===== config.mk =====
export PLATFORM = asap7
export DESIGN_NAME = dp_sequencer
export DESIGN_NICKNAME = d
export VERILOG_FILES = /design/src/rtl/dp_sequencer.sv
export SDC_FILE = /design/constraint.sdc
export NUM_CORES = 1
export LEC_CHECK = 0
export BUFFER_PORTS_ARGS = -buffer_cell BUFx4_ASAP7_75t_R
export CAP_MARGIN = 10
export CORE_UTILIZATION = 56
export CORNER = BC
export CTS_BUF_LIST = BUFx8_ASAP7_75t_R
export CTS_CLUSTER_DIAMETER = 5
export DETAILED_ROUTE_END_ITERATION = 7
export PLACE_DENSITY = 0.81
export RECOVER_POWER = 25
export SYNTH_ARGS = -nofsm -noshare
export SYNTH_HDL_FRONTEND = slang
export SYNTH_SLANG_ARGS = --single-unit

===== constraint.sdc =====
# times in ps, capacitances in fF
create_clock -name CLK -period 330 [get_ports CLK]
set_input_delay 33 -clock CLK [delete_from_list [all_inputs] [get_ports CLK]]
set_output_delay 33 -clock CLK [all_outputs]
set_load 2 [all_outputs]

===== src/rtl/dp_sequencer.sv =====
// Multi-cycle sequencer for ARM data-processing instructions: decode, operand
// fetch and barrel shift, condition check, ALU wait, write-back and flag update.
module dp_sequencer #(
  parameter int ALU_LAT = 1
) (
  input  logic        CLK,
  input  logic        RESET_N,
  input  logic        START,
  input  logic [31:0] INSTR,
  output logic        BUSY,
  output logic        DONE,
  output logic        SKIPPED,
  output logic        ILLEGAL,
  output logic [3:0]  RF_RA,
  output logic [3:0]  RF_RB,
  input  logic [31:0] RF_DA,
  input  logic [31:0] RF_DB,
  output logic        RF_WE,
  output logic [3:0]  RF_WA,
  output logic [31:0] RF_WD,
  output logic [3:0]  ALU_FN,
  output logic [31:0] ALU_LEFT,
  output logic [31:0] ALU_RIGHT,
  output logic        ALU_CIN,
  input  logic [31:0] ALU_RESULT,
  input  logic        ALU_N,
  input  logic        ALU_Z,
  input  logic        ALU_C,
  input  logic        ALU_V,
  output logic [3:0]  FLAGS
);

  typedef enum logic [2:0] {S_IDLE, S_DECODE, S_EXEC, S_WB, S_SKIP} state_t;

  state_t      state_q, state_d;
  logic [31:0] instr_q;
  logic [3:0]  exec_cnt;
  logic [3:0]  fn_q;
  logic [31:0] left_q, right_q;
  logic        cin_q, sc_q, ill_q;
  logic [3:0]  flags_q;

  logic        bad_form, cond_pass;
  logic [3:0]  opc;
  logic        is_sub, is_add, is_test;
  logic [31:0] sh_res;
  logic        sh_c;
  logic [63:0] wide;
  logic [4:0]  rot, amt;
  logic [31:0] imm32;
  logic        fn, fz, fc, fv;

  assign bad_form = (INSTR[27:26] != 2'b00) || (!INSTR[25] && INSTR[4]);
  assign opc      = instr_q[24:21];
  assign is_sub   = opc inside {4'b0010, 4'b0011, 4'b0110, 4'b0111, 4'b1010};
  assign is_add   = opc inside {4'b0100, 4'b0101, 4'b1011};
  assign is_test  = (opc[3:2] == 2'b10);
  assign {fn, fz, fc, fv} = flags_q;

  // Condition field evaluated against the flags as they stand in DECODE
  always_comb begin
    cond_pass = 1'b0;
    unique case (instr_q[31:28])
      4'h0: cond_pass = fz;
      4'h1: cond_pass = !fz;
      4'h2: cond_pass = fc;
      4'h3: cond_pass = !fc;
      4'h4: cond_pass = fn;
      4'h5: cond_pass = !fn;
      4'h6: cond_pass = fv;
      4'h7: cond_pass = !fv;
      4'h8: cond_pass = fc && !fz;
      4'h9: cond_pass = !fc || fz;
      4'hA: cond_pass = (fn == fv);
      4'hB: cond_pass = (fn != fv);
      4'hC: cond_pass = !fz && (fn == fv);
      4'hD: cond_pass = fz || (fn != fv);
      4'hE: cond_pass = 1'b1;
      4'hF: cond_pass = 1'b0;
    endcase
  end

  // Barrel shifter; a zero register-shift amount encodes the 32-bit / RRX forms
  always_comb begin
    sh_res = RF_DB;
    sh_c   = fc;
    wide   = '0;
    rot    = {instr_q[11:8], 1'b0};
    amt    = instr_q[11:7];
    imm32  = {24'b0, instr_q[7:0]};
    if (instr_q[25]) begin
      sh_res = (imm32 >> rot) | (imm32 << (6'd32 - {1'b0, rot}));
      sh_c   = (rot == 5'd0) ? fc : sh_res[31];
    end else begin
      unique case (instr_q[6:5])
        2'b00: begin
          if (amt != 5'd0) begin
            wide   = {32'b0, RF_DB} << amt;
            sh_res = wide[31:0];
            sh_c   = wide[32];
          end
        end
        2'b01: begin
          if (amt == 5'd0) begin
            sh_res = '0;
            sh_c   = RF_DB[31];
          end else begin
            wide   = {RF_DB, 32'b0} >> amt;
            sh_res = wide[63:32];
            sh_c   = wide[31];
          end
        end
        2'b10: begin
          if (amt == 5'd0) begin
            sh_res = {32{RF_DB[31]}};
            sh_c   = RF_DB[31];
          end else begin
            wide   = 64'($signed({RF_DB, 32'b0}) >>> amt);
            sh_res = wide[63:32];
            sh_c   = wide[31];
          end
        end
        2'b11: begin
          if (amt == 5'd0) begin
            sh_res = {fc, RF_DB[31:1]};
            sh_c   = RF_DB[0];
          end else begin
            wide   = {RF_DB, RF_DB} >> amt;
            sh_res = wide[31:0];
            sh_c   = sh_res[31];
          end
        end
      endcase
    end
  end

  always_comb begin
    state_d = state_q;
    unique case (state_q)
      S_IDLE:   if (START && !bad_form) state_d = S_DECODE;
      S_DECODE: state_d = cond_pass ? S_EXEC : S_SKIP;
      S_EXEC:   if (exec_cnt == 4'(ALU_LAT - 1)) state_d = S_WB;
      S_WB:     state_d = S_IDLE;
      S_SKIP:   state_d = S_IDLE;
      default:  state_d = S_IDLE;
    endcase
  end

  always_ff @(posedge CLK or negedge RESET_N) begin
    if (!RESET_N) state_q <= S_IDLE;
    else          state_q <= state_d;
  end

  always_ff @(posedge CLK or negedge RESET_N) begin
    if (!RESET_N) begin
      instr_q  <= '0;
      exec_cnt <= '0;
      fn_q     <= '0;
      left_q   <= '0;
      right_q  <= '0;
      cin_q    <= 1'b0;
      sc_q     <= 1'b0;
      ill_q    <= 1'b0;
      flags_q  <= '0;
    end else begin
      ill_q <= (state_q == S_IDLE) && START && bad_form;
      if (state_q == S_IDLE && START && !bad_form) instr_q <= INSTR;
      if (state_q == S_DECODE) begin
        exec_cnt <= '0;
        fn_q     <= opc;
        left_q   <= RF_DA;
        right_q  <= sh_res;
        sc_q     <= sh_c;
        cin_q    <= fc;
      end
      if (state_q == S_EXEC) exec_cnt <= exec_cnt + 4'd1;
      // ALU reports borrow on subtracts; ARM C is its inverse
      if (state_q == S_WB && (instr_q[20] || is_test)) begin
        if (is_sub)      flags_q <= {ALU_N, ALU_Z, ~ALU_C, ALU_V};
        else if (is_add) flags_q <= {ALU_N, ALU_Z, ALU_C, ALU_V};
        else             flags_q <= {ALU_N, ALU_Z, sc_q, fv};
      end
    end
  end

  assign BUSY      = (state_q != S_IDLE);
  assign DONE      = (state_q == S_WB) || (state_q == S_SKIP);
  assign SKIPPED   = (state_q == S_SKIP);
  assign ILLEGAL   = ill_q;
  assign RF_RA     = (state_q == S_DECODE) ? instr_q[19:16] : 4'd0;
  assign RF_RB     = (state_q == S_DECODE) ? instr_q[3:0] : 4'd0;
  assign RF_WE     = (state_q == S_WB) && !is_test;
  assign RF_WA     = (state_q == S_WB) ? instr_q[15:12] : 4'd0;
  assign RF_WD     = (state_q == S_WB) ? ALU_RESULT : 32'd0;
  assign ALU_FN    = fn_q;
  assign ALU_LEFT  = left_q;
  assign ALU_RIGHT = right_q;
  assign ALU_CIN   = cin_q;
  assign FLAGS     = flags_q;

endmodule


Word-level counts from Yosys, hierarchy flattened
Index checks and enable logic that the tools add are counted.
- shift operators: 6
- $add $sub $neg: 2
- multiplexer cells: 26
- reductions and logical operators: 36
- bitwise gates (word level): 2
- eq/ne operators: 35
- operator list (cell ; number):
    32-bit two-way mux ; 6
    32-bit case mux with 4 select lines ; 1
    64-bit by 5-bit >> shifter with 32-bit output ; 1
    64-bit by 5-bit >> shifter with 64-bit output ; 1
    64-bit by 5-bit >>> shifter with 64-bit output ; 1
    4-bit equality test (second input constant) ; 10
    32-bit by 5-bit << shifter with 33-bit output ; 1
    4-bit by 3-bit equality test with 1-bit output (second input constant) ; 8
    32-bit bitwise OR ; 1
    8-bit by 6-bit << shifter with 32-bit output ; 1
    8-bit by 5-bit >> shifter with 32-bit output ; 1
    4-bit two-way mux ; 5
    4-bit by 2-bit equality test with 1-bit output (second input constant) ; 4
    1-bit case mux with 16 select lines ; 1
    4-bit logical NOT ; 3
    5-bit nonzero test ; 2
    1-bit logical AND ; 9
    3-bit two-way mux ; 3
    3-bit case mux with 3 select lines ; 1
    1-bit logical NOT ; 7
    2-bit equality test (second input constant) ; 3
    3-bit by 2-bit equality test with 1-bit output (second input constant) ; 2
    1-bit two-way mux ; 6
    2-bit nonzero test ; 3
    other kinds (18) ; 26
- bits of input ports: 135
- flip-flop bits (word level): 114
- word-level logic and storage cells: 118

Longest topological paths before layout
Gate-level depths: netlist (run 1).
- depth after elaboration: 7
- mapped depth: 12
- mapped depth without buffers: 8

Worst setup path after synthesis (run 1)
OpenSTA, ideal clock, no wires.
- path type: register -> register
- start point: register instr_q[9]
- end point: register right_q[31], in the netlist ALU_RIGHT[31]
- arrival time: 241.7 ps
- period minus slack after synthesis: 257.3 ps
- setup time: 15.6 ps
- path buffers: 3
- cell stages (with the launch flop): 11
- data required time: 314.4 ps
- slack: 72.7 ps
- cell sequence: DFFASRHQNx1 -> BUFx6f -> BUFx6f -> AND2x2 -> BUFx2 -> AO22x1 -> AO221x1 -> AO21x1 -> OA211x2 -> OA211x2 -> OAI22x1
- word-level cells in the longest chain between the ends: 4
- ends and longest elaborated chain (item ; RTL line ; source):
    start: declaration ; 36 ; logic [31:0] instr_q;
    start signal: assignment ; 156 ; instr_q <= '0;
    start signal: assignment ; 167 ; if (state_q == S_IDLE && START && !bad_form) instr_q <= INSTR;
    6-bit by 5-bit subtractor with 6-bit output, or another cell as far along ; 92 ; sh_res = (imm32 >> rot) | (imm32 << (6'd32 - {1'b0, rot}));
    8-bit by 6-bit << shifter with 32-bit output, or another cell as far along ; 92 ;
    32-bit bitwise OR / 32-bit case mux with 4 select lines (equally long branches) ; 92, 95 ;
    32-bit two-way mux * ; 91 ; if (instr_q[25]) begin
    end signal: assignment ; 172 ; right_q <= sh_res;
    end: declaration ; 39 ; logic [31:0] left_q, right_q;
Mark *: on every way between the ends. The rest lies on a longest branch, timed or not.
A chain may end at the register's enable or synchronous reset.

Final worst setup path (run 1)
- start point: register instr_q[9]
- end point: register right_q[0], in the netlist ALU_RIGHT[0]
Same word-level chain as after synthesis.

==> out/qor.yml, run 1 <==
routing:
  first_pass_iters: 4
  post-route-drc-count: 0
  drt_wl_total_um: 6190
  wl_m4_um: 1260
  m3_length_um: 2690
  vias_per_cell: 9.07
  drt_iter0_drc: 725
  vias: 18200
  routedWlPerCell_um: 3.09
  wl_m2_um: 1730
  detail-route-antenna-nets: 0
clock_tree:
  clk_latency_ps: 46
  postCtsSetupRepairBufs: 0
  cts.sinks: 112
  cts_hold_buf: 0
  htreeDepth: 3
  cts_buffers: 9
  cts_buffer_depth: 2
  path_clk_slew_ps: 17
  cts_root_buffer: "BUFx8"
  post_cts_resized: 0
  cts_tree: "built"
setup_path:
  crit_required_ps: 361
  cp-end-kind: "flop"
  path_buf_inv: 1
  critPathKind: "reg2reg"
  start_kind: "flop"
  cp_common_cell: "AO21x1"
  critPathArrivalTime_ps: 339
  crit_family: "compound AO/OA/AOI/OAI gates"
  slowest_stage: "DFFASRHQNx1"
  cp_slowest_stage_delay_ps: 53
  crit_chain: "BUFx6f, AND2x2, OA211x2, AO21x1, OA21x2, AO21x1, OA221x2, AOI211x1, OR2x2"
  worstPathMaxFanout: 26
sta:
  tns_ps: 0
  max_freq_ghz: 3.24
  holdWs_ps: 2.44
  rsz0062_at_grt: "no"
  worst_pin_slew_ps: 421
  finalSetupViolations: 0
  timing.max_slew.rel_slack_pct: -31.4
  fin_crit_ps: 308
  min_period_over_period_pct: 93.5
  hold_viol_final: 0
  slew_viol_final: 113
  final.setup_skew_ps: 4.43
die:
  io_pins: 257
  initial_utilization_pct: 56.7
  dieArea_um2: 401
  fp.dieW_um: 20.0
  rows: 66
  fp.dieH_um: 20.0
  core_um2: 320
logic_synthesis:
  async_flop_share_pct: 100
  netlist_area_um2: 182
  yosys.area.top_type: "DFFASRHQNx1"
  yosys_register_bits: 112
  yosysWarningCount: 1
  ys_top_cells_by_area: "DFFASRHQNx1 (23%), AO21x1 (8.6%), OA211x2 (7.3%)"
  netlist_instances: 1569
  ys.flop_type: "DFFASRHQNx1"
  synth.top_cell.area_share_pct: 23.3
  syn_area_per_cell_um2: 0.116
  synth_seq_area_share_pct: 23.3
  ys_types: 46
layout:
  final_cell_mix: "BUFx4 (255), AO21x1 (178), INVx1 (143)"
  areaGrowthSynthToFinish_pct: 17.7
  finish.net_count: 2000
  instances_no_fill: 2002
  final_common_cell: "BUFx4"
  drive_above_1_share_pct: 42.8
  antenna_cells: 0
  fill_cells: 1749
global_routing:
  grt_max_degree: 113
  grt_usage_pct: 17.8
  grt_first_pass_wirelength_um: 8970
  grt-ovfl-total: 0
  grt_pass1_vias: 15500
placement:
  dp_hpwl_um: 4850
  finalWeightedCongestion: 0.726
  dp_cells: 1986
  io_buffers: 256
power_and_ir_drop:
  pwr_density_cell_nw_per_um2: 34300
  ir_drop_v: 0.00954
  p_leak_uw: 0.124
status:
  violations: "max-capacitance violations, max-slew violations"
  outcome: "complete, but fails checks"
run:
  maxCapViolations: 1
hold_path:
  hold_path.class: "in2reg"
[per-layer routing]
| layer | vias up | part of all wire (%) | global-route usage (%) |
|---|---|---|---|
| M1 | 6162 | - | - |
| M2 | 9265 | 28 | 38.4 |
| M3 | 2265 | 43 | 32.5 |
| M4 | 454 | 20 | 8.80 |
| M5 | 16 | 8.0 | 8.41 |
| M6 | 2 | 0.21 | 0.109 |
| M7 | - | 0.048 | 0.125 |
[synthesized netlist by cell type, drive strengths merged (5+ instances only)]
library cell / count
AND2: 130
AND3: 49
AO21: 178
AO22: 45
AO221: 33
AO32: 21
AOI21: 22
AOI211: 14
AOI22: 5
AOI221: 8
BUF: 138
DFFASRHQN: 112
INV: 146
NAND2: 118
NOR2: 67
OA21: 127
OA211: 114
OA22: 17
OA222: 9
OA31: 5
OA33: 11
OAI21: 13
OAI22: 16
OR2: 37
OR3: 90
OR4: 18
XNOR2: 5
[path summary, 6_finish.rpt]
kind / startpoint / endpoint / slack [ps] / cells after the start
max in group asynchronous: RESET_N / instr_q[0]$_DFFE_PN0P_ / 186 / 1
setup reg to reg: instr_q[9]$_DFFE_PN0P_ / ALU_RIGHT[0]$_DFFE_PN0P_ / 22 / 9
hold / removal: START / ILLEGAL$_DFF_PN0_ / 2 / 2
setup / recovery: instr_q[9]$_DFFE_PN0P_ / ALU_RIGHT[0]$_DFFE_PN0P_ / 22 / 9
min in group asynchronous: RESET_N / ALU_LEFT[28]$_DFFE_PN0P_ / 51 / 1
hold reg to reg: ALU_RIGHT[20]$_DFFE_PN0P_ / ALU_RIGHT[20]$_DFFE_PN0P_ / 39 / 1
[worst reg2reg max path: stages (launching register included)]
cell	delay, ps
DFFASRHQNx1	53
BUFx6f	26
AND2x2	37
OA211x2	50
AO21x1	21
OA21x2	21
AO21x1	21
OA221x2	30
AOI211x1	16
OR2x2	19
[area by class of cell]
class                           instances  area, um2  share of cell area [%]
Multi-Input combinational cell       1172        122                    57.1
Sequential cell                       112       42.5                    19.8
Timing Repair Buffer                  312       32.0                    15.0
Inverter                              146       6.46                    3.02
Tie cell                              112       4.90                    2.29
Tap cell                              132       3.85                    1.80
Clock buffer                            9       1.57                   0.736
Clock inverter                          7      0.569                   0.266
[metrics by stage]
stage               instance area (um2)  total power (uW)  setup WS [ps]  utilization [%]
floorplan                           187              5780           72.7                -
global route                        214              7440           22.7             66.8
global placement                    212              6800           38.0             66.1
detailed placement                  212              6840           36.9             66.1
CTS                                 214              7160           33.3             66.8
finish                              214              7330           21.6             66.8
[sequential cells by signal, indices dropped and copies added (netlist names), 3 cells and up]
register and count:
FLAGS 4, ALU_RIGHT 32, instr_q 30, ALU_FN 4, ALU_LEFT 32, exec_cnt 4, state_q 3
[cells by family (layout without fill, tap and decap cells)]
logic type	after synthesis	in the layout	synth area share [%]
AO/OA/AOI/OAI	647	647	41.2
flip-flops	112	112	23.3
other	1	112	0.0241
buffers and inverters	284	474	9.47
XOR/XNOR	6	6	0.529
AND/OR/NAND/NOR	519	519	25.4
[report_power, final]
group / internal (uW) / switching [uW]
combinational: 2810 / 3130
sequential: 854 / 206
clock: 136 / 190
total: 3800 / 3530
Note: power is estimated with default switching activity, not from simulation.
==> run 2: changes to the inputs <==
--- a/config.mk
+++ b/config.mk
@@ -7,12 +7,11 @@
 export LEC_CHECK = 0
 export BUFFER_PORTS_ARGS = -buffer_cell BUFx4_ASAP7_75t_R
 export CAP_MARGIN = 10
-export CORE_UTILIZATION = 56
+export CORE_UTILIZATION = 30
 export CORNER = BC
 export CTS_BUF_LIST = BUFx8_ASAP7_75t_R
 export CTS_CLUSTER_DIAMETER = 5
 export DETAILED_ROUTE_END_ITERATION = 7
-export PLACE_DENSITY = 0.81
 export RECOVER_POWER = 25
 export SYNTH_ARGS = -nofsm -noshare
 export SYNTH_HDL_FRONTEND = slang
==> out/qor.yml, run 2 (synthesis gave the netlist of run 1 again) <==
sta:
  slew_viol_final: 17
  fin_crit_ps: 311
  hold_viol_final: 0
  rsz0062_at_grt: "no"
  holdWs_ps: 5.15
  timing.max_slew.rel_slack_pct: -2.10
  max_freq_ghz: 3.21
  tns_ps: 0
  finalSetupViolations: 0
  final.setup_skew_ps: 4.61
  worst_pin_slew_ps: 327
  min_period_over_period_pct: 94.3
layout:
  areaGrowthSynthToFinish_pct: 20.2
  antenna_cells: 0
  final_area_um2: 219
  finish.net_count: 2026
  final_common_cell: "BUFx4"
  drive_above_1_share_pct: 43.6
  final_cell_mix: "BUFx4 (255), AO21x1 (178), INVx1 (142)"
setup_path:
  worstReg2RegEnd: "ALU_RIGHT[5]$_DFFE_PN0P_"
  crit_family: "compound AO/OA/AOI/OAI gates"
  crit_required_ps: 361
  worstPathMaxFanout: 26
  start_kind: "flop"
  critPathKind: "reg2reg"
  r2r_cells: 11
  reg2reg_from: "instr_q[8]$_DFFE_PN0P_"
  r2r_setup_slack_ps: 19
  crit_chain: "BUFx6f, BUFx6f, BUFx3, NAND2x1, AND2x2, OR3x1, OA31x2, OA211x2, AO31x2, OA211x2, OAI22x1"
  cp-end-kind: "flop"
  critPathArrivalTime_ps: 342
  path_buf_inv: 3
  slowest_stage: "DFFASRHQNx1"
  cp_slowest_stage_delay_ps: 43
die:
  dieArea_um2: 709
  io_pins: 257
  initial_utilization_pct: 30.5
  core_um2: 597
  rows: 90
  fp.dieW_um: 26.6
  fp.dieH_um: 26.6
routing:
  drt_iter0_drc: 569
  drt_wl_total_um: 6910
  wl_m4_um: 1010
  routedWlPerCell_um: 3.33
  vias_per_cell: 8.64
  wl_m2_um: 2340
  vias: 17900
  detail-route-antenna-nets: 0
  post-route-drc-count: 0
  first_pass_iters: 4
  m3_length_um: 3190
power_and_ir_drop:
  sw_frac_of_total_pct: 48.4
  pwr_density_cell_nw_per_um2: 34100
  combPwrFrac_pct: 81.0
  p_leak_uw: 0.125
  p_int_uw: 3850
  power_uw: 7450
  ir_drop_v: 0.00836
  switchingPower_uw: 3600
  p_clk_share_pct: 4.8
  seqPwrFrac_pct: 14.3
placement:
  dp_hpwl_um: 5520
  io_buffers: 256
  placed_area_um2: 214
  finalWeightedCongestion: 0.708
status:
  outcome: "complete, but fails checks"
  violations: "max-slew violations"
global_routing:
  grt_pass1_vias: 15200
  grt-ovfl-total: 0
  grt_first_pass_wirelength_um: 9730
  grt_usage_pct: 11.3
  grt_max_degree: 67
hold_path:
  min-delay-start: "INSTR[22]"
  hold_path.class: "in2reg"
  hold_depth: 2
  hold_end: "instr_q[22]$_DFFE_PN0P_"
clock_tree:
  cts_root_buffer: "BUFx8"
  postCtsSetupRepairBufs: 0
  cts_hold_buf: 20
  post_cts_resized: 0
  htreeDepth: 3
  clk_latency_ps: 47
  cts_buffer_depth: 2
  cts_tree: "built"
  cts_buffers: 9
  path_clk_slew_ps: 17
  cts.sinks: 112
run:
  maxCapViolations: 0
-- run 2: cell types whose count changed in the layout (fill, tap and decap cells not counted), moves of 2 or more --
cell and delta:
BUFx2 +21, CKINVDCx8 +2, BUFx6f +3, BUFx3 +2, INVx5 -3
-- run 2: worst max path at each step --
stage | to | from | cells past startpoint | slack, ps
3_3_place_gp | ALU_RIGHT[5]$_DFFE_PN0P_ | instr_q[8]$_DFFE_PN0P_ | 11 | 27
5_1_grt | ALU_RIGHT[5]$_DFFE_PN0P_ | instr_q[8]$_DFFE_PN0P_ | 11 | 14
6_report | ALU_RIGHT[5]$_DFFE_PN0P_ | instr_q[8]$_DFFE_PN0P_ | 11 | 19
2_1_floorplan | ALU_RIGHT[31]$_DFFE_PN0P_ | instr_q[9]$_DFFE_PN0P_ | 10 | 73
4_1_cts | ALU_RIGHT[5]$_DFFE_PN0P_ | instr_q[8]$_DFFE_PN0P_ | 11 | 24
3_5_place_dp | ALU_RIGHT[5]$_DFFE_PN0P_ | instr_q[8]$_DFFE_PN0P_ | 11 | 27
-- run 2: stage by stage --
step / setup WS [ps] / cells / utilization [%]
finish: 18.9 / 2076 / 36.6
global route: 13.6 / 2076 / 36.6
CTS: 23.6 / 2076 / 36.6
detailed placement: 26.7 / 2040 / 35.8
global placement: 26.6 / 2040 / 35.8
floorplan: 72.7 / 1680 / -
-- run 2: power by group through the flow --
stage               Sequential [uW]  Combinational, uW  Clock, uW
global route                   1080               6150        378
finish                         1060               6030        354
floorplan                      1010               4770          0
global placement               1070               5890          0
CTS                            1060               5910        363
detailed placement             1070               5890          0
-- run 2: layer usage --
metal | GRT usage, % | part of all wire [%]
M6 | 0 | 0
M5 | 3.70 | 5.3
M2 | 25.1 | 34
M7 | 0 | 0
M3 | 22.2 | 46
M4 | 4.52 | 15
-- run 2: final cells by class --
class	instances	area (um2)
repair buffers	338	34.1
well taps	180	5.25
inverters	146	6.46
clock buffers	10	1.75
clock inverters	6	1.43
multi-input cells	1172	122
flip-flops and latches	112	42.5
fillers	2984	379
tie cells	112	4.90
